The PDK used here is ASAP7 with modified .lib files: the timing, capacitance and power values were changed, while the .lef, .gds and wire RC files are unchanged. All results below are for the modified .lib, and differ from what the original PDK gives.

--- src/rtl/axi_rr_arbiter.sv ---
// axi_rr_arbiter: N:1 round-robin stream arbiter with optional burst lock.
// Selection is combinational from a rotating priority pointer. Once a beat
// is offered but stalled, or a multi-beat burst has started, the grant is
// pinned to that requester until the grant ends.

// Per-requester slice: gates ready/valid/last/data by the one-hot grant hit.
module axi_rr_lane #(
  parameter int DATA_WIDTH = 32
) (
  input  logic                  hit,
  input  logic                  valid,
  input  logic                  last,
  input  logic [DATA_WIDTH-1:0] data,
  input  logic                  out_ready,
  output logic                  ready,
  output logic                  valid_m,
  output logic                  last_m,
  output logic [DATA_WIDTH-1:0] data_m
);
  assign ready   = out_ready & hit;
  assign valid_m = valid & hit;
  assign last_m  = last & hit;
  assign data_m  = data & {DATA_WIDTH{hit}};
endmodule

module axi_rr_arbiter #(
  parameter  int N_REQ      = 4,
  parameter  int DATA_WIDTH = 32,
  parameter  int BURST_LOCK = 1,
  localparam int IDX_W      = (N_REQ > 1) ? $clog2(N_REQ) : 1
) (
  input  logic                        clk,
  input  logic                        rst_n,
  input  logic [N_REQ-1:0]            req_valid_i,
  input  logic [N_REQ*DATA_WIDTH-1:0] req_data_i,
  input  logic [N_REQ-1:0]            req_last_i,
  output logic [N_REQ-1:0]            req_ready_o,
  output logic                        out_valid_o,
  output logic [DATA_WIDTH-1:0]       out_data_o,
  output logic                        out_last_o,
  output logic [IDX_W-1:0]            out_id_o,
  input  logic                        out_ready_i
);
  // Candidate index carries one extra bit so rr_q + offset never overflows
  // before the wrap correction.
  localparam int CW = IDX_W + 1;

  typedef enum logic [1:0] {IDLE, HOLD, BURST} state_e;

  state_e           state_q, state_d;
  logic [IDX_W-1:0] rr_q, rr_d;
  logic [IDX_W-1:0] gnt_q, gnt_d;
  logic [IDX_W-1:0] sel, rr_inc;
  logic [CW-1:0]    cand;
  logic             found;
  logic             hs, grant_end;

  logic [N_REQ-1:0]                 hit, valid_m, last_m;
  logic [N_REQ-1:0][DATA_WIDTH-1:0] data_in, data_m;

  assign data_in = req_data_i;

  // Selection: locked grant in HOLD/BURST, else first valid from rr_q with wrap.
  always_comb begin
    sel   = rr_q;
    found = 1'b0;
    cand  = '0;
    if (state_q != IDLE) begin
      sel = gnt_q;
    end else begin
      for (int k = 0; k < N_REQ; k++) begin
        cand = {1'b0, rr_q} + CW'(k);
        if (cand >= CW'(N_REQ)) cand = cand - CW'(N_REQ);
        if (!found && req_valid_i[cand[IDX_W-1:0]]) begin
          sel   = cand[IDX_W-1:0];
          found = 1'b1;
        end
      end
    end
  end

  for (genvar i = 0; i < N_REQ; i++) begin : g_lane
    assign hit[i] = (sel == IDX_W'(i));
    axi_rr_lane #(.DATA_WIDTH(DATA_WIDTH)) u_lane (
      .hit       (hit[i]),
      .valid     (req_valid_i[i]),
      .last      (req_last_i[i]),
      .data      (data_in[i]),
      .out_ready (out_ready_i),
      .ready     (req_ready_o[i]),
      .valid_m   (valid_m[i]),
      .last_m    (last_m[i]),
      .data_m    (data_m[i])
    );
  end

  assign out_valid_o = |valid_m;
  assign out_last_o  = |last_m;
  assign out_id_o    = sel;

  // AND-OR mux: only the hit lane contributes non-zero data.
  always_comb begin
    out_data_o = '0;
    for (int i = 0; i < N_REQ; i++) out_data_o = out_data_o | data_m[i];
  end

  assign hs        = out_valid_o & out_ready_i;
  assign grant_end = out_last_o | (BURST_LOCK == 0);
  assign rr_inc    = (sel == IDX_W'(N_REQ - 1)) ? '0 : sel + IDX_W'(1);

  // Next state: lock on stall or burst start, release and rotate on grant end.
  always_comb begin
    state_d = state_q;
    gnt_d   = gnt_q;
    rr_d    = rr_q;
    unique case (state_q)
      IDLE, HOLD: begin
        if (hs) begin
          if (grant_end) begin
            state_d = IDLE;
            rr_d    = rr_inc;
          end else begin
            state_d = BURST;
            gnt_d   = sel;
          end
        end else if (state_q == IDLE && out_valid_o) begin
          state_d = HOLD;
          gnt_d   = sel;
        end
      end
      BURST: begin
        if (hs && grant_end) begin
          state_d = IDLE;
          rr_d    = rr_inc;
        end
      end
      default: state_d = IDLE;
    endcase
  end

  // State registers; reset drops any lock and restarts priority at 0.
  always_ff @(posedge clk or negedge rst_n) begin
    if (!rst_n) begin
      state_q <= IDLE;
      rr_q    <= '0;
      gnt_q   <= '0;
    end else begin
      state_q <= state_d;
      rr_q    <= rr_d;
      gnt_q   <= gnt_d;
    end
  end
endmodule
--- config.mk ---
export PLATFORM = asap7
export DESIGN_NAME = axi_rr_arbiter
export DESIGN_NICKNAME = d
export VERILOG_FILES = /design/src/rtl/axi_rr_arbiter.sv
export SDC_FILE = /design/constraint.sdc
export NUM_CORES = 1
export LEC_CHECK = 0
export BUFFER_PORTS_ARGS = -buffer_cell BUFx2_ASAP7_75t_R
export CAP_MARGIN = 30
export CORE_ASPECT_RATIO = 2
export CORE_MARGIN = 2
export CORE_UTILIZATION = 43
export CORNER = TC
export CTS_BUF_LIST = BUFx2_ASAP7_75t_R BUFx4_ASAP7_75t_R BUFx8_ASAP7_75t_R
export CTS_CLUSTER_DIAMETER = 15
export DETAILED_ROUTE_END_ITERATION = 8
export MAX_ROUTING_LAYER = M5
export PLACE_DENSITY = 0.84
export SETUP_SLACK_MARGIN = 15.0
export SYNTH_ARGS = -nofsm -noshare
export SYNTH_HDL_FRONTEND = slang
export SYNTH_SLANG_ARGS = --single-unit
export TC_NLDM_LIB_FILES = /design/modified/asap7sc7p5t_AO_RVT_TT_nldm_211120.lib /design/modified/asap7sc7p5t_INVBUF_RVT_TT_nldm_220122.lib /design/modified/asap7sc7p5t_OA_RVT_TT_nldm_211120.lib /design/modified/asap7sc7p5t_SIMPLE_RVT_TT_nldm_211120.lib /design/modified/asap7sc7p5t_SEQ_RVT_TT_nldm_220123.lib
export TNS_END_PERCENT = 100
--- constraint.sdc ---
# times in ps, capacitances in fF
create_clock -name clk -period 420 [get_ports clk]
set_clock_uncertainty 5 [all_clocks]
set_input_delay 84 -clock clk [delete_from_list [all_inputs] [get_ports clk]]
set_output_delay 84 -clock clk [all_outputs]
set_load 3 [all_outputs]
--- asap7_excerpts/config.mk ---
# Some lines of asap7/config.mk
# The design's config.mk overrides what is set with ?=.
export DONT_USE_CELLS          = *x1p*_ASAP7* *xp*_ASAP7*
export DONT_USE_CELLS          += SDF* ICG*
export PLACE_DENSITY ?= 0.60
export MIN_ROUTING_LAYER       ?= M2
export MIN_CLK_ROUTING_LAYER   ?= M4
export MAX_ROUTING_LAYER       ?= M7
--- asap7_excerpts/tech.lef ---
# Some lines of asap7/lef/asap7_tech_1x_201209.lef
LAYER M2
  TYPE ROUTING ;
  DIRECTION HORIZONTAL ;
  WIDTH 0.018 ;
  PITCH 0.045 0.036 ;
END M2
LAYER M3
  TYPE ROUTING ;
  DIRECTION VERTICAL ;
  PITCH 0.036 ;
  WIDTH 0.018 ;
END M3
LAYER M4
  TYPE ROUTING ;
  DIRECTION HORIZONTAL ;
  PITCH 0.048 ;
  WIDTH 0.024 ;
END M4
LAYER M5
  TYPE ROUTING ;
  DIRECTION VERTICAL ;
  PITCH 0.048 ;
  WIDTH 0.024 ;
END M5
LAYER M6
  TYPE ROUTING ;
  DIRECTION HORIZONTAL ;
  PITCH 0.064 ;
  WIDTH 0.032 ;
END M6
LAYER M7
  TYPE ROUTING ;
  DIRECTION VERTICAL ;
  PITCH 0.064 ;
  WIDTH 0.032 ;
  TYPE ROUTING ;
  DIRECTION VERTICAL ;
END M7
# Some lines of asap7/lef/asap7sc7p5t_28_R_1x_220121a.lef
SITE asap7sc7p5t
  CLASS CORE ;
  SIZE 0.054 BY 0.270 ;
END asap7sc7p5t
--- asap7_excerpts/setRC.tcl ---
# Some lines of asap7/setRC.tcl
# kohm/um and fF/um, for estimates until the routed wires are extracted.
set_layer_rc -layer M2 -resistance 4.62311E-02 -capacitance 1.84542E-01
set_layer_rc -layer M3 -resistance 3.63251E-02 -capacitance 1.53955E-01
set_layer_rc -layer M4 -resistance 2.03083E-02 -capacitance 1.89434E-01
set_layer_rc -layer M5 -resistance 1.93005E-02 -capacitance 1.71593E-01
set_layer_rc -layer M6 -resistance 1.18619E-02 -capacitance 1.76146E-01
set_layer_rc -layer M7 -resistance 1.25311E-02 -capacitance 1.47030E-01
set_wire_rc -signal -resistance 3.23151E-02 -capacitance 1.73323E-01
set_wire_rc -clock -resistance 5.13971E-02 -capacitance 1.44549E-01
--- asap7_excerpts/modified/cells.lib ---
/* modified .lib (not the original values) */
/* Excerpt of the modified library that the flow read. It holds, for a selection of cell families,
   the type with the most total area after synthesis. Some cells of the worst setup path after
   synthesis are included. Delay tables are given for some arcs of that path, cut to the rows and
   columns near its slews and loads. Where several tables fit an arc's edges, the slowest sets its
   delay; tables that set no delay on this path are left out. The other tables are samples, cut to
   their first index points. All files have the units and conditions of the first. Everything else
   is left out. */
/* /design/modified/asap7sc7p5t_AO_RVT_TT_nldm_211120.lib (modified) */
library (asap7sc7p5t_AO_RVT_TT_nldm_211120) {
  delay_model : table_lookup;
  capacitive_load_unit (1,ff);
  leakage_power_unit : "1pW";
  time_unit : "1ps";
  voltage_unit : "1V";
  nom_voltage : 0.7;
  lu_table_template (delay_template_7x7_x1) {
    variable_1 : input_net_transition;
    variable_2 : total_output_net_capacitance;
  }
  power_lut_template (power_template_7x7_x1) {
    variable_1 : input_transition_time;
    variable_2 : total_output_net_capacitance;
  }
  cell (AO21x1_ASAP7_75t_R) {
    area : 0.08748;
    leakage_power () {
      value : 205.053;
    }
    pin (Y) {
      direction : output;
      function : "(A1 * A2) + (B)";
      max_capacitance : 46.08;
      timing () {
        related_pin : "B";
        timing_sense : positive_unate;
        timing_type : combinational;
        when : "(!A1 * A2)";
        cell_fall (delay_template_7x7_x1) {
          index_1 ("5, 10");
          index_2 ("0.72, 1.44");
          values ( \
            "17.6885, 20.282", \
            "18.7496, 21.3434" \
          );
        }
      }
      internal_power () {
        related_pin : "B";
        when : "(!A1 * !A2)";
        rise_power (power_template_7x7_x1) {
          index_1 ("5, 10");
          index_2 ("0.72, 1.44, 2.88");
          values ( \
            "0.142512, 0.148228, 0.152907", \
            "0.136646, 0.142039, 0.146891" \
          );
        }
      }
    }
    pin (A1) {
      direction : input;
      capacitance : 0.45038;
      rise_capacitance : 0.45038;
      fall_capacitance : 0.443458;
    }
    pin (A2) {
      direction : input;
      capacitance : 0.461716;
      rise_capacitance : 0.461716;
      fall_capacitance : 0.461384;
    }
    pin (B) {
      direction : input;
      capacitance : 0.462297;
      rise_capacitance : 0.457253;
      fall_capacitance : 0.462297;
    }
  }
}
/* /design/modified/asap7sc7p5t_INVBUF_RVT_TT_nldm_220122.lib (modified) */
library (asap7sc7p5t_INVBUF_RVT_TT_nldm_211120) {
  lu_table_template (delay_template_7x7_x1) {
    variable_1 : input_net_transition;
    variable_2 : total_output_net_capacitance;
  }
  cell (BUFx2_ASAP7_75t_R) {
    area : 0.0729;
    leakage_power () {
      value : 214.189;
    }
    pin (Y) {
      direction : output;
      function : "A";
      max_capacitance : 92.16;
      timing () {
        related_pin : "A";
        timing_sense : positive_unate;
        timing_type : combinational;
        cell_fall (delay_template_7x7_x1) {
          index_1 ("5, 10, 20");
          index_2 ("1.44, 2.88, 5.76");
          values ( \
            "14.9599, 17.4293, 21.6922", \
            "16.325, 18.812, 23.0754", \
            "19.3058, 21.7235, 25.9326" \
          );
        }
      }
    }
    pin (A) {
      direction : input;
      capacitance : 0.470166;
      rise_capacitance : 0.470166;
      fall_capacitance : 0.470122;
    }
  }
  cell (INVx1_ASAP7_75t_R) {
    area : 0.04374;
    leakage_power () {
      value : 113.061;
    }
    pin (Y) {
      direction : output;
      function : "!A";
      max_capacitance : 46.08;
      timing () {
        related_pin : "A";
        timing_sense : negative_unate;
        timing_type : combinational;
        cell_rise (delay_template_7x7_x1) {
          index_1 ("5, 10, 20");
          index_2 ("0.72, 1.44");
          values ( \
            "5.11129, 7.28253", \
            "6.43753, 8.59577", \
            "8.57897, 11.2988" \
          );
        }
      }
    }
    pin (A) {
      direction : input;
      capacitance : 0.545537;
      rise_capacitance : 0.545537;
      fall_capacitance : 0.545289;
    }
  }
}
/* /design/modified/asap7sc7p5t_OA_RVT_TT_nldm_211120.lib (modified) */
library (asap7sc7p5t_OA_RVT_TT_nldm_211120) {
  lu_table_template (delay_template_7x7_x1) {
    variable_1 : input_net_transition;
    variable_2 : total_output_net_capacitance;
  }
  power_lut_template (power_template_7x7_x1) {
    variable_1 : input_transition_time;
    variable_2 : total_output_net_capacitance;
  }
  cell (OA21x2_ASAP7_75t_R) {
    area : 0.10206;
    leakage_power () {
      value : 229.39;
    }
    pin (Y) {
      direction : output;
      function : "(A1 * B) + (A2 * B)";
      max_capacitance : 92.16;
      timing () {
        related_pin : "B";
        timing_sense : positive_unate;
        timing_type : combinational;
        when : "(A1 * !A2)";
        cell_fall (delay_template_7x7_x1) {
          index_1 ("5, 10");
          index_2 ("1.44, 2.88, 5.76, 11.52");
          values ( \
            "14.2035, 16.7131, 21.0423, 29.1163", \
            "15.7165, 18.2238, 22.5521, 30.6886" \
          );
        }
      }
      internal_power () {
        related_pin : "B";
        when : "(!A1 * A2)";
        rise_power (power_template_7x7_x1) {
          index_1 ("5, 10");
          index_2 ("1.44, 2.88");
          values ( \
            "0.157901, 0.165532", \
            "0.154535, 0.161936" \
          );
        }
      }
    }
    pin (A1) {
      direction : input;
      capacitance : 0.488122;
      rise_capacitance : 0.481488;
      fall_capacitance : 0.488122;
    }
    pin (A2) {
      direction : input;
      capacitance : 0.514704;
      rise_capacitance : 0.513853;
      fall_capacitance : 0.514704;
    }
    pin (B) {
      direction : input;
      capacitance : 0.503936;
      rise_capacitance : 0.503936;
      fall_capacitance : 0.497298;
    }
  }
}
/* /design/modified/asap7sc7p5t_SIMPLE_RVT_TT_nldm_211120.lib (modified) */
library (asap7sc7p5t_SIMPLE_RVT_TT_nldm_211120) {
  lu_table_template (delay_template_7x7_x1) {
    variable_1 : input_net_transition;
    variable_2 : total_output_net_capacitance;
  }
  power_lut_template (power_template_7x7_x1) {
    variable_1 : input_transition_time;
    variable_2 : total_output_net_capacitance;
  }
  cell (AND2x4_ASAP7_75t_R) {
    area : 0.1458;
    pin (Y) {
      direction : output;
      function : "(A * B)";
      max_capacitance : 184.32;
      timing () {
        related_pin : "B";
        timing_sense : positive_unate;
        timing_type : combinational;
        cell_fall (delay_template_7x7_x1) {
          index_1 ("5, 10, 20");
          index_2 ("2.88, 5.76, 11.52");
          values ( \
            "15.0193, 17.5055, 21.828", \
            "16.3615, 18.8752, 23.1905", \
            "19.3399, 21.8482, 26.043" \
          );
        }
      }
    }
    pin (A) {
      direction : input;
      capacitance : 0.992135;
      rise_capacitance : 0.992135;
      fall_capacitance : 0.970136;
    }
    pin (B) {
      direction : input;
      capacitance : 0.956824;
      rise_capacitance : 0.955886;
      fall_capacitance : 0.956824;
    }
  }
  cell (AND3x1_ASAP7_75t_R) {
    area : 0.08748;
    leakage_power () {
      value : 226.71;
    }
    pin (Y) {
      direction : output;
      function : "(A * B * C)";
      max_capacitance : 46.08;
      internal_power () {
        related_pin : "C";
        rise_power (power_template_7x7_x1) {
          index_1 ("5, 10, 20");
          index_2 ("0.72, 1.44, 2.88");
          values ( \
            "0.103842, 0.108372, 0.11324", \
            "0.100427, 0.104749, 0.109647", \
            "0.0953928, 0.0993143, 0.101747" \
          );
        }
      }
    }
    pin (A) {
      direction : input;
      capacitance : 0.572062;
      rise_capacitance : 0.571429;
      fall_capacitance : 0.572062;
    }
    pin (B) {
      direction : input;
      capacitance : 0.536425;
      rise_capacitance : 0.536425;
      fall_capacitance : 0.524868;
    }
    pin (C) {
      direction : input;
      capacitance : 0.535721;
      rise_capacitance : 0.535721;
      fall_capacitance : 0.523099;
    }
  }
  cell (NAND2x1_ASAP7_75t_R) {
    area : 0.08748;
    leakage_power () {
      value : 228.089;
    }
    pin (Y) {
      direction : output;
      function : "(!A) + (!B)";
      max_capacitance : 46.08;
      timing () {
        related_pin : "A";
        timing_sense : negative_unate;
        timing_type : combinational;
        cell_rise (delay_template_7x7_x1) {
          index_1 ("5, 10");
          index_2 ("0.72, 1.44");
          values ( \
            "9.23562, 11.8738", \
            "10.7623, 13.4871" \
          );
        }
      }
    }
    pin (A) {
      direction : input;
      capacitance : 1.00008;
      rise_capacitance : 1.00008;
      fall_capacitance : 0.963511;
    }
    pin (B) {
      direction : input;
      capacitance : 1.00023;
      rise_capacitance : 0.998731;
      fall_capacitance : 1.00023;
    }
  }
  cell (NOR2x1_ASAP7_75t_R) {
    area : 0.08748;
    leakage_power () {
      value : 130.48;
    }
    pin (Y) {
      direction : output;
      function : "(!A * !B)";
      max_capacitance : 46.08;
      timing () {
        related_pin : "A";
        timing_sense : negative_unate;
        timing_type : combinational;
        cell_rise (delay_template_7x7_x1) {
          index_1 ("5, 10");
          index_2 ("0.72, 1.44");
          values ( \
            "8.07165, 10.5117", \
            "9.37932, 11.8386" \
          );
        }
      }
    }
    pin (A) {
      direction : input;
      capacitance : 1.07146;
      rise_capacitance : 1.03121;
      fall_capacitance : 1.07146;
    }
    pin (B) {
      direction : input;
      capacitance : 1.08838;
      rise_capacitance : 1.08838;
      fall_capacitance : 1.08574;
    }
  }
  cell (OR2x2_ASAP7_75t_R) {
    area : 0.08748;
    leakage_power () {
      value : 246.305;
    }
    pin (Y) {
      direction : output;
      function : "(A) + (B)";
      max_capacitance : 92.16;
    }
    pin (A) {
      direction : input;
      capacitance : 0.415508;
      rise_capacitance : 0.406276;
      fall_capacitance : 0.415508;
    }
    pin (B) {
      direction : input;
      capacitance : 0.427026;
      rise_capacitance : 0.427026;
      fall_capacitance : 0.426038;
    }
  }
  cell (OR5x1_ASAP7_75t_R) {
    area : 0.11664;
    pin (Y) {
      direction : output;
      function : "(A) + (B) + (C) + (D) + (E)";
      max_capacitance : 46.08;
      timing () {
        related_pin : "E";
        timing_sense : positive_unate;
        timing_type : combinational;
        cell_fall (delay_template_7x7_x1) {
          index_1 ("5, 10");
          index_2 ("1.44, 2.88");
          values ( \
            "36.4896, 41.7778", \
            "37.2672, 42.5859" \
          );
        }
      }
    }
    pin (A) {
      direction : input;
      capacitance : 0.423662;
      rise_capacitance : 0.423662;
      fall_capacitance : 0.422544;
    }
    pin (B) {
      direction : input;
      capacitance : 0.385127;
      rise_capacitance : 0.375688;
      fall_capacitance : 0.385127;
    }
    pin (C) {
      direction : input;
      capacitance : 0.383765;
      rise_capacitance : 0.374055;
      fall_capacitance : 0.383765;
    }
    pin (D) {
      direction : input;
      capacitance : 0.384282;
      rise_capacitance : 0.374774;
      fall_capacitance : 0.384282;
    }
    pin (E) {
      direction : input;
      capacitance : 0.414874;
      rise_capacitance : 0.404677;
      fall_capacitance : 0.414874;
    }
  }
  cell (TIEHIx1_ASAP7_75t_R) {
    area : 0.04374;
    leakage_power () {
      value : 1.70982;
    }
    pin (H) {
      direction : output;
      function : "1";
    }
  }
  cell (XNOR2x2_ASAP7_75t_R) {
    area : 0.16038;
    leakage_power () {
      value : 555.862;
    }
    pin (Y) {
      direction : output;
      function : "(A * B) + (!A * !B)";
      max_capacitance : 92.16;
      timing () {
        related_pin : "A";
        timing_sense : positive_unate;
        timing_type : combinational;
        when : "B";
        cell_rise (delay_template_7x7_x1) {
          index_1 ("5, 10");
          index_2 ("1.44, 2.88, 5.76");
          values ( \
            "25.2488, 29.5099, 36.8276", \
            "26.5801, 30.8406, 38.1598" \
          );
        }
      }
    }
    pin (A) {
      direction : input;
      capacitance : 0.690585;
      rise_capacitance : 0.687559;
      fall_capacitance : 0.690585;
    }
    pin (B) {
      direction : input;
      capacitance : 0.667647;
      rise_capacitance : 0.667647;
      fall_capacitance : 0.593397;
    }
  }
}
/* /design/modified/asap7sc7p5t_SEQ_RVT_TT_nldm_220123.lib (modified) */
library (asap7sc7p5t_SEQ_RVT_TT_nldm_220123) {
  lu_table_template (delay_template_7x7) {
    variable_1 : input_net_transition;
    variable_2 : total_output_net_capacitance;
  }
  cell (DFFASRHQNx1_ASAP7_75t_R) {
    area : 0.37908;
    leakage_power () {
      value : 530.941;
    }
    pin (QN) {
      direction : output;
      function : "IQN";
      max_capacitance : 46.08;
      timing () {
        related_pin : "CLK";
        timing_sense : non_unate;
        timing_type : rising_edge;
        cell_rise (delay_template_7x7) {
          index_1 ("5, 10");
          index_2 ("0.72, 1.44, 2.88");
          values ( \
            "39.4902, 43.4839, 50.0512", \
            "40.8182, 44.8106, 51.3824" \
          );
        }
      }
    }
    pin (CLK) {
      direction : input;
      capacitance : 0.402722;
      rise_capacitance : 0.402722;
      fall_capacitance : 0.401154;
    }
    pin (D) {
      direction : input;
      capacitance : 0.488661;
      rise_capacitance : 0.488661;
      fall_capacitance : 0.486117;
    }
    pin (RESETN) {
      direction : input;
      capacitance : 0.643617;
      rise_capacitance : 0.643617;
      fall_capacitance : 0.641472;
    }
    pin (SETN) {
      direction : input;
      capacitance : 0.939122;
      rise_capacitance : 0.937199;
      fall_capacitance : 0.939122;
    }
    ff (IQN,IQNN) {
      clear : "!SETN";
      clocked_on : "CLK";
      next_state : "!D";
      preset : "!RESETN";
    }
  }
}
(results with the modified .lib)
======== Yosys cells after proc, flatten, opt, wreduce, memory -nomap -nowiden ========
Cells that the tools add are included.
operators by class
  multiply operators ...................... 0
  div/mod/pow operators ................... 0
  bitwise gates (word level) .............. 20
  shift-type cells ........................ 0
  reductions and logical operators ........ 19
  eq/ne operators ......................... 10
  multiplexer cells ....................... 40
  $add $sub $neg .......................... 8
  order comparisons ....................... 8
operators with widths
  operator                                                           count
  bitwise AND 32 bit                                                 4
  bitwise OR 32 bit                                                  3
  two-way mux 2 bit                                                  24
  bitwise AND 1 bit                                                  13
  less-than comparator 2 x 3 -> 1 bit, second input constant         4
  two-way mux 1 bit                                                  10
  greater-or-equal comparator 3 bit, second input constant           3
  binary-select mux 1 bit (select 2 bit)                             4
  != test 2 bit, second input constant                               4
  one-hot mux 2 bit (2 select lines)                                 2
  OR reduction 4 bit                                                 2
  subtractor 2 x 1 -> 2 bit, second input constant                   4
  adder 2 x 2 -> 3 bit, second input constant                        2
  equality test 2 bit, second input constant                         3
  nonzero test 2 bit                                                 3
  logical AND 1 bit                                                  5
  equality test 2 x 1 -> 1 bit, second input constant                2
  zero test 2 bit                                                    2
  AND reduction 4 bit                                                1
  adder 2 x 1 -> 3 bit, second input constant                        1
  greater-or-equal comparator 2 x 3 -> 1 bit, second input constant  1
  zero test 1 bit                                                    3
  != test 3 bit, second input constant                               1
  AND reduction 3 bit                                                1
  other kinds (3)                                                    3
word-level totals
  flip-flop bits (word level) ............. 6
  bits in read-only memories .............. 0
  logic and storage cells ................. 108
  RAM bits ................................ 0
  input bits .............................. 139
  memories ................................ 0
  latch bits .............................. 0

======== Depth between registers and ports, before layout ========
  word-level depth ........................ 26
  mapped depth ............................ 10
  gate-level depth less buffers ........... 9

======== Modules after synthesis ========
From an unflattened synthesis, not the netlist that was laid out.
unflattened totals
  cells, all modules ...................... 246
  area total of the unflattened synthesis .. 24.728 sq um
by module, submodules not included
  module          cells each  times used  sequential area each (sq um)  area an instance (sq um)
  axi_rr_lane     38          4           0.000                         3.499
  axi_rr_arbiter  94          1           2.274                         10.731

======== Worst setup path before layout ========
Ideal clock, no wire load.
  kind .................................... input port to output port
  start point ............................. input port req_valid_i[3]
  end point ............................... output port out_data_o[23]
  cell stages on the path ................. 9
  setup slack ............................. 65.5 ps
  arrival ................................. 265.5 ps
  path through ............................ OR2x2 OR5x1 AND2x4 BUFx2 BUFx2 AND3x1 AO21x1 OR2x2 OA21x2
on the way
  longest elaborated chain between the ends .. 21
RTL lines
  item                                                             RTL line  text
  from (decl)                                                      34        input logic [N_REQ-1:0] req_valid_i,
  binary-select mux 1 bit (select 2 bit)                           74        if (!found && req_valid_i[cand[IDX_W-1:0]]) begin
  two-way mux 1 bit (implied by the code)                          74
  two-way mux 1 bit                                                74
  two-way mux 1 bit                                                68        if (state_q != IDLE) begin
  zero test 1 bit                                                  74
  logical AND 1 bit                                                74
  two-way mux 1 bit                                                74
  two-way mux 1 bit                                                68
  [4 not listed]                                                   n/a
  zero test 1 bit                                                  74
  logical AND 1 bit                                                74
  two-way mux 2 bit (*)                                            74
  two-way mux 2 bit (*)                                            68
  equality test 2 x 1 -> 1 bit or zero test 2 bit (tied branches)  83        assign hit[i] = (sel == IDX_W'(i));
  bitwise AND 32 bit                                               23        assign data_m = data & {DATA_WIDTH{hit}};
  bitwise OR 32 bit (2 in series)                                  104       for (int i = 0; i < N_REQ; i++) out_data_o = out_data_o | data_m[i];
  bitwise OR 32 bit (*)                                            104
  to (decl)                                                        39        output logic [DATA_WIDTH-1:0] out_data_o,
Mark *: on every way between the ends. The rest lies on a longest branch, timed or not. The select of a mux whose other input is x is not followed.

======== Worst setup path after layout ========
  start point ............................. input port req_valid_i[3]
  end point ............................... output port out_data_o[1]
Same word-level chain as after synthesis.

======== The excerpt's cells in the synthesized netlist ========
cells by type
  library cell      count  area of all instances (sq um)
  AND3x1            70     6.124
  AO21x1            68     5.949
  OA21x2            37     3.776
  OR2x2             35     3.062
  BUFx2             34     2.479
  DFFASRHQNx1       6      2.274
  AND2x4            4      0.583
  INVx1             8      0.350
  NAND2x1           4      0.350
  NOR2x1            4      0.350
  OR5x1             2      0.233
  XNOR2x2           1      0.160
  TIEHIx1           1      0.044
  other types (13)  34     3.922
  total             308    29.656

======== Slew, load and delay along the worst setup path after synthesis ========
Ideal clock, no wire load.
launch
  kind .................................... input port to output port
  arrival at the input port ............... 84.0 ps
arc by arc
  library cell  pins    edges         input slew (ps)  load capacitance (fF)  cell delay (ps)  arrival at the output (ps)
  OR2x2         B -> Y  fall -> fall  0.0              0.41                   13.8             97.8
  OR5x1         E -> Y  fall -> fall  5.9              1.96                   38.5             136.4
  AND2x4        B -> Y  fall -> fall  18.4             3.39                   19.3             155.7
  BUFx2         A -> Y  fall -> fall  8.7              4.92                   21.5             177.2
  BUFx2         A -> Y  fall -> fall  16.9             5.25                   24.3             201.5
  AND3x1        B -> Y  fall -> fall  17.9             0.46                   14.8             216.3
  AO21x1        B -> Y  fall -> fall  5.6              0.43                   16.8             233.0
  OR2x2         B -> Y  fall -> fall  6.8              0.50                   15.3             248.4
  OA21x2        B -> Y  fall -> fall  5.9              3.00                   17.2             265.5
at the end point
  arrival ................................. 265.5 ps
  required time ........................... 331.0 ps
  setup slack ............................. 65.5 ps

(results with the modified .lib)
==> run summary <==
The largest buffer count on any clock path came out at 2. Across all layers, the routed design uses 3,618 vias. The residual overflow from global routing is 0. Dividing the detail-routed via count by the number of cells gives 6.48.

The maximum fanout encountered on the critical timing path came out at 51. The count of synthesis-stage warnings from yosys is 1. The count of buffers added on input and output ports is 178. The fraction of post-synthesis cell area in the top cell type by area is 20.6%.

The clock network latency to the later pin of the worst-skew pair is 36 ps. The worst relative slew slack came out at 74.9%. The die is 9.87 µm wide. The DRC violation total after the first TritonRoute iteration is 67.

The count of different cell masters after synthesis came out at 26. The total iterations of the first detailed-routing run came out at 4. The flip-flop and latch count after synthesis came out at 6. The worst setup path is captured at an output pin.

The largest single stage delay on the critical path is 39 ps. The count of pins over their slew limit came out at 0. The worst setup path is of the input port to output pin kind. By area the synthesized netlist is led by AND3x1_ASAP7_75t_R (21%), AO21x1_ASAP7_75t_R (20%), OA21x2_ASAP7_75t_R (13%), OR2x2_ASAP7_75t_R (10%), BUFx2_ASAP7_75t_R (8.4%). The kind of cell with the highest combined delay along the critical path is simple AND/OR/NAND/NOR gates. The endpoint arrival time on the critical path came out at 318 ps. The number of DRC violations after detailed routing is 0. The number of buffers added to fix hold violations after cts is 0. The post-synthesis sequential area ratio came out at 7.67%.

The count of nets left with antenna violations after detail routing came out at 0. The multi-input combinational cells in the finished layout cover a total of around 24 µm². After filler insertion, the fill cell instance count of the layout stands at 401. The final HPWL from detailed placement came out at 1050 µm. The largest net degree at the start of global routing came out at 52. The post-synthesis instance area is 29.7 µm².

The cell count after synthesis came out at roughly 310. Across every metal layer, demand over resource in global routing totals 11.7%. The initial cell density of the core is 45.3%. At the end of routability-driven placement, the weighted congestion stood at 0.585. The placed instances occupy a cell area of 43.6 µm². The async set-or-reset flop fraction in the synthesized netlist is 100%. The maximum level of the CTS H-tree is 1. The global-route wire length before repair came out at 1810 µm. The clock net in this run drives a total of 6 sinks. The average routed wire per standard cell is approximately 2.2 µm.

The number of max-capacitance violations reported came out at 0. The net count reported at finish is 615. The final worst-path cycle share came out at 96.9%. The placeable core region came out at ~66 µm².

The area of all sequential standard cells is 2.27 µm². TritonCTS built the clock tree. The time the final worst path needs with I/O delays and setup came out at about 410 ps. The aggregate negative setup slack came out at 0 ps. Traced cell by cell, the critical path runs through BUFx2, OR2x2, OR5x1, AND2x6, BUFx10, AND3x1, AO21x1, OR2x2, OA21x2, BUFx2.

Setup violations remaining at the end of the flow were counted as 0. The path class of the tightest hold or removal check is input port to async pin. The area of the die came out at 155 µm². The number of global-route vias before repair is roughly 3,500. For the pin with the worst max-slew slack, the measured transition is 80.5 ps. The floorplan has 42 rows. The run finished with clean final reports. Static timing analysis puts the maximum clock frequency at 2460 MHz. The fraction of layout instances using a drive strength above 1 is 60.8%. After clock tree synthesis, the clock-pin slew on the worst setup and hold paths is 9 ps.

The area of all placed cells without fillers came out at 44.7 µm². The wire length after detailed routing is 1230 µm. STA classifies the critical path startpoint as an input port.

The slowest stage of the critical path belongs to the cell OR5x1_ASAP7_75t_R. A synthesized cell averages slightly below 0.1 µm². The final count of hold timing violations was 0. Together, buffers and inverters on the worst path number 3.

AND3x1_ASAP7_75t_R takes more of the synthesized area than any other cell. The height of the chip came out at 15.7 µm. The repair_antennas step left the layout with diodes totalling 0. The signed area change from the synthesized netlist to the final layout came out at 50.6%. The most used flip-flop cell after synthesis is DFFASRHQNx1_ASAP7_75t_R.

For the worst setup path, the data required time is ~330 ps. The root buffer cell is BUFx4_ASAP7_75t_R. Setup repair after global routing left no endpoint under its margin. The total CTS buffers is 3.

In this run the count of I/O pins placed on the die edge is 179.
-- timing repair --
item | 4_1_cts | 5_1_grt
resized for setup | 0 | 3
pin swaps | 0 | 5
endpoints found under the setup margin | 4 | 30
setup buffers | 1 | 6
-- logic make-up (layout without fill, tap and decap cells) --
family	after synthesis	in the layout	share of synthesized area (%)
AOI/OAI and AO/OA	120	120	38.9
buffers and inverters	45	206	10.7
xor gates and xnor gates	1	1	0.541
and+or+nand+nor	135	135	42.0
other	1	6	0.147
DFF	6	6	7.67
-- synth_stat cells, drive strengths merged, types with 4 or more instances --
library cell / instances
OR3: 9
DFFASRHQN: 6
BUF: 36
INV: 9
OR2: 35
OA211: 7
NOR2: 4
AND2: 7
OA21: 37
OAI21: 4
NAND2: 5
AND3: 70
AO21: 68
-- routing by layer --
layer	global-route usage, %	wire [µm]	up-vias	part of all wire, %
M4	3.28	146	112	12
M3	16.9	537	327	44
M5	7.17	181	0	15
M2	17.1	367	1756	30
M1	-	-	1423	-
M7	-	0	-	0
M6	-	0	0	0
-- flip-flops by register name (all words and copies together) (netlist names) --
name and cells:
gnt_q 2, rr_q 2, state_q 2
-- metrics by stage --
| stage | hold WS, ps | utilization (%) | cells | setup slack (ps) |
|---|---|---|---|---|
| finish | 40.5 | 68.2 | 558 | 13.1 |
| global route | 41.1 | 68.2 | 558 | 15.1 |
| CTS | 40.4 | 67.2 | 552 | 19.7 |
| detailed placement | 51.3 | 66.6 | 548 | 23.1 |
| global placement | 51.6 | 66.6 | 548 | 27.1 |
| floorplan | 48.1 | - | 313 | 65.5 |
-- final timing paths --
kind                                        startpoint                endpoint  slack [ps]  cells after the start
worst min register to register    gnt_q[0]$_DFFE_PN0P_    gnt_q[0]$_DFFE_PN0P_          52                      2
min in group clk                  gnt_q[0]$_DFFE_PN0P_    gnt_q[0]$_DFFE_PN0P_          52                      2
worst max-delay path                    req_valid_i[3]           out_data_o[1]          13                     10
worst min-delay path                             rst_n    gnt_q[0]$_DFFE_PN0P_          41                      1
worst max register to register  state_q[0]$_DFFE_PN0P_    gnt_q[0]$_DFFE_PN0P_         113                      9
max in group asynchronous                        rst_n  state_q[1]$_DFFE_PN0P_         359                      1
-- layout make-up --
class                           count  area share (%)
Multi-Input combinational cell    256            54.1
Tie cell                            6           0.587
Clock buffer                        3           0.685
Tap cell                           84            5.48
Inverter                            9           0.914
Sequential cell                     6            5.09
Timing Repair Buffer              194            33.1
-- placed cells by master (no fill, tap or decap), types with 2 or more instances in the layout --
cell type                  n
NAND2x1_ASAP7_75t_R        4
OR3x1_ASAP7_75t_R          9
AND3x1_ASAP7_75t_R        70
BUFx2_ASAP7_75t_R        178
TIEHIx1_ASAP7_75t_R        6
AND2x2_ASAP7_75t_R         3
AND2x4_ASAP7_75t_R         3
BUFx10_ASAP7_75t_R         2
AO21x1_ASAP7_75t_R        68
DFFASRHQNx1_ASAP7_75t_R    6
OA211x2_ASAP7_75t_R        7
BUFx6f_ASAP7_75t_R         3
AO22x1_ASAP7_75t_R         2
BUFx3_ASAP7_75t_R         11
INVx1_ASAP7_75t_R          8
OAI21x1_ASAP7_75t_R        4
BUFx4_ASAP7_75t_R          3
OR5x1_ASAP7_75t_R          2
OA21x2_ASAP7_75t_R        37
OR2x2_ASAP7_75t_R         35
NOR2x1_ASAP7_75t_R         4
Power is not shown: default switching activity piles up to over one toggle a cycle in this logic, so the estimate is an artifact.
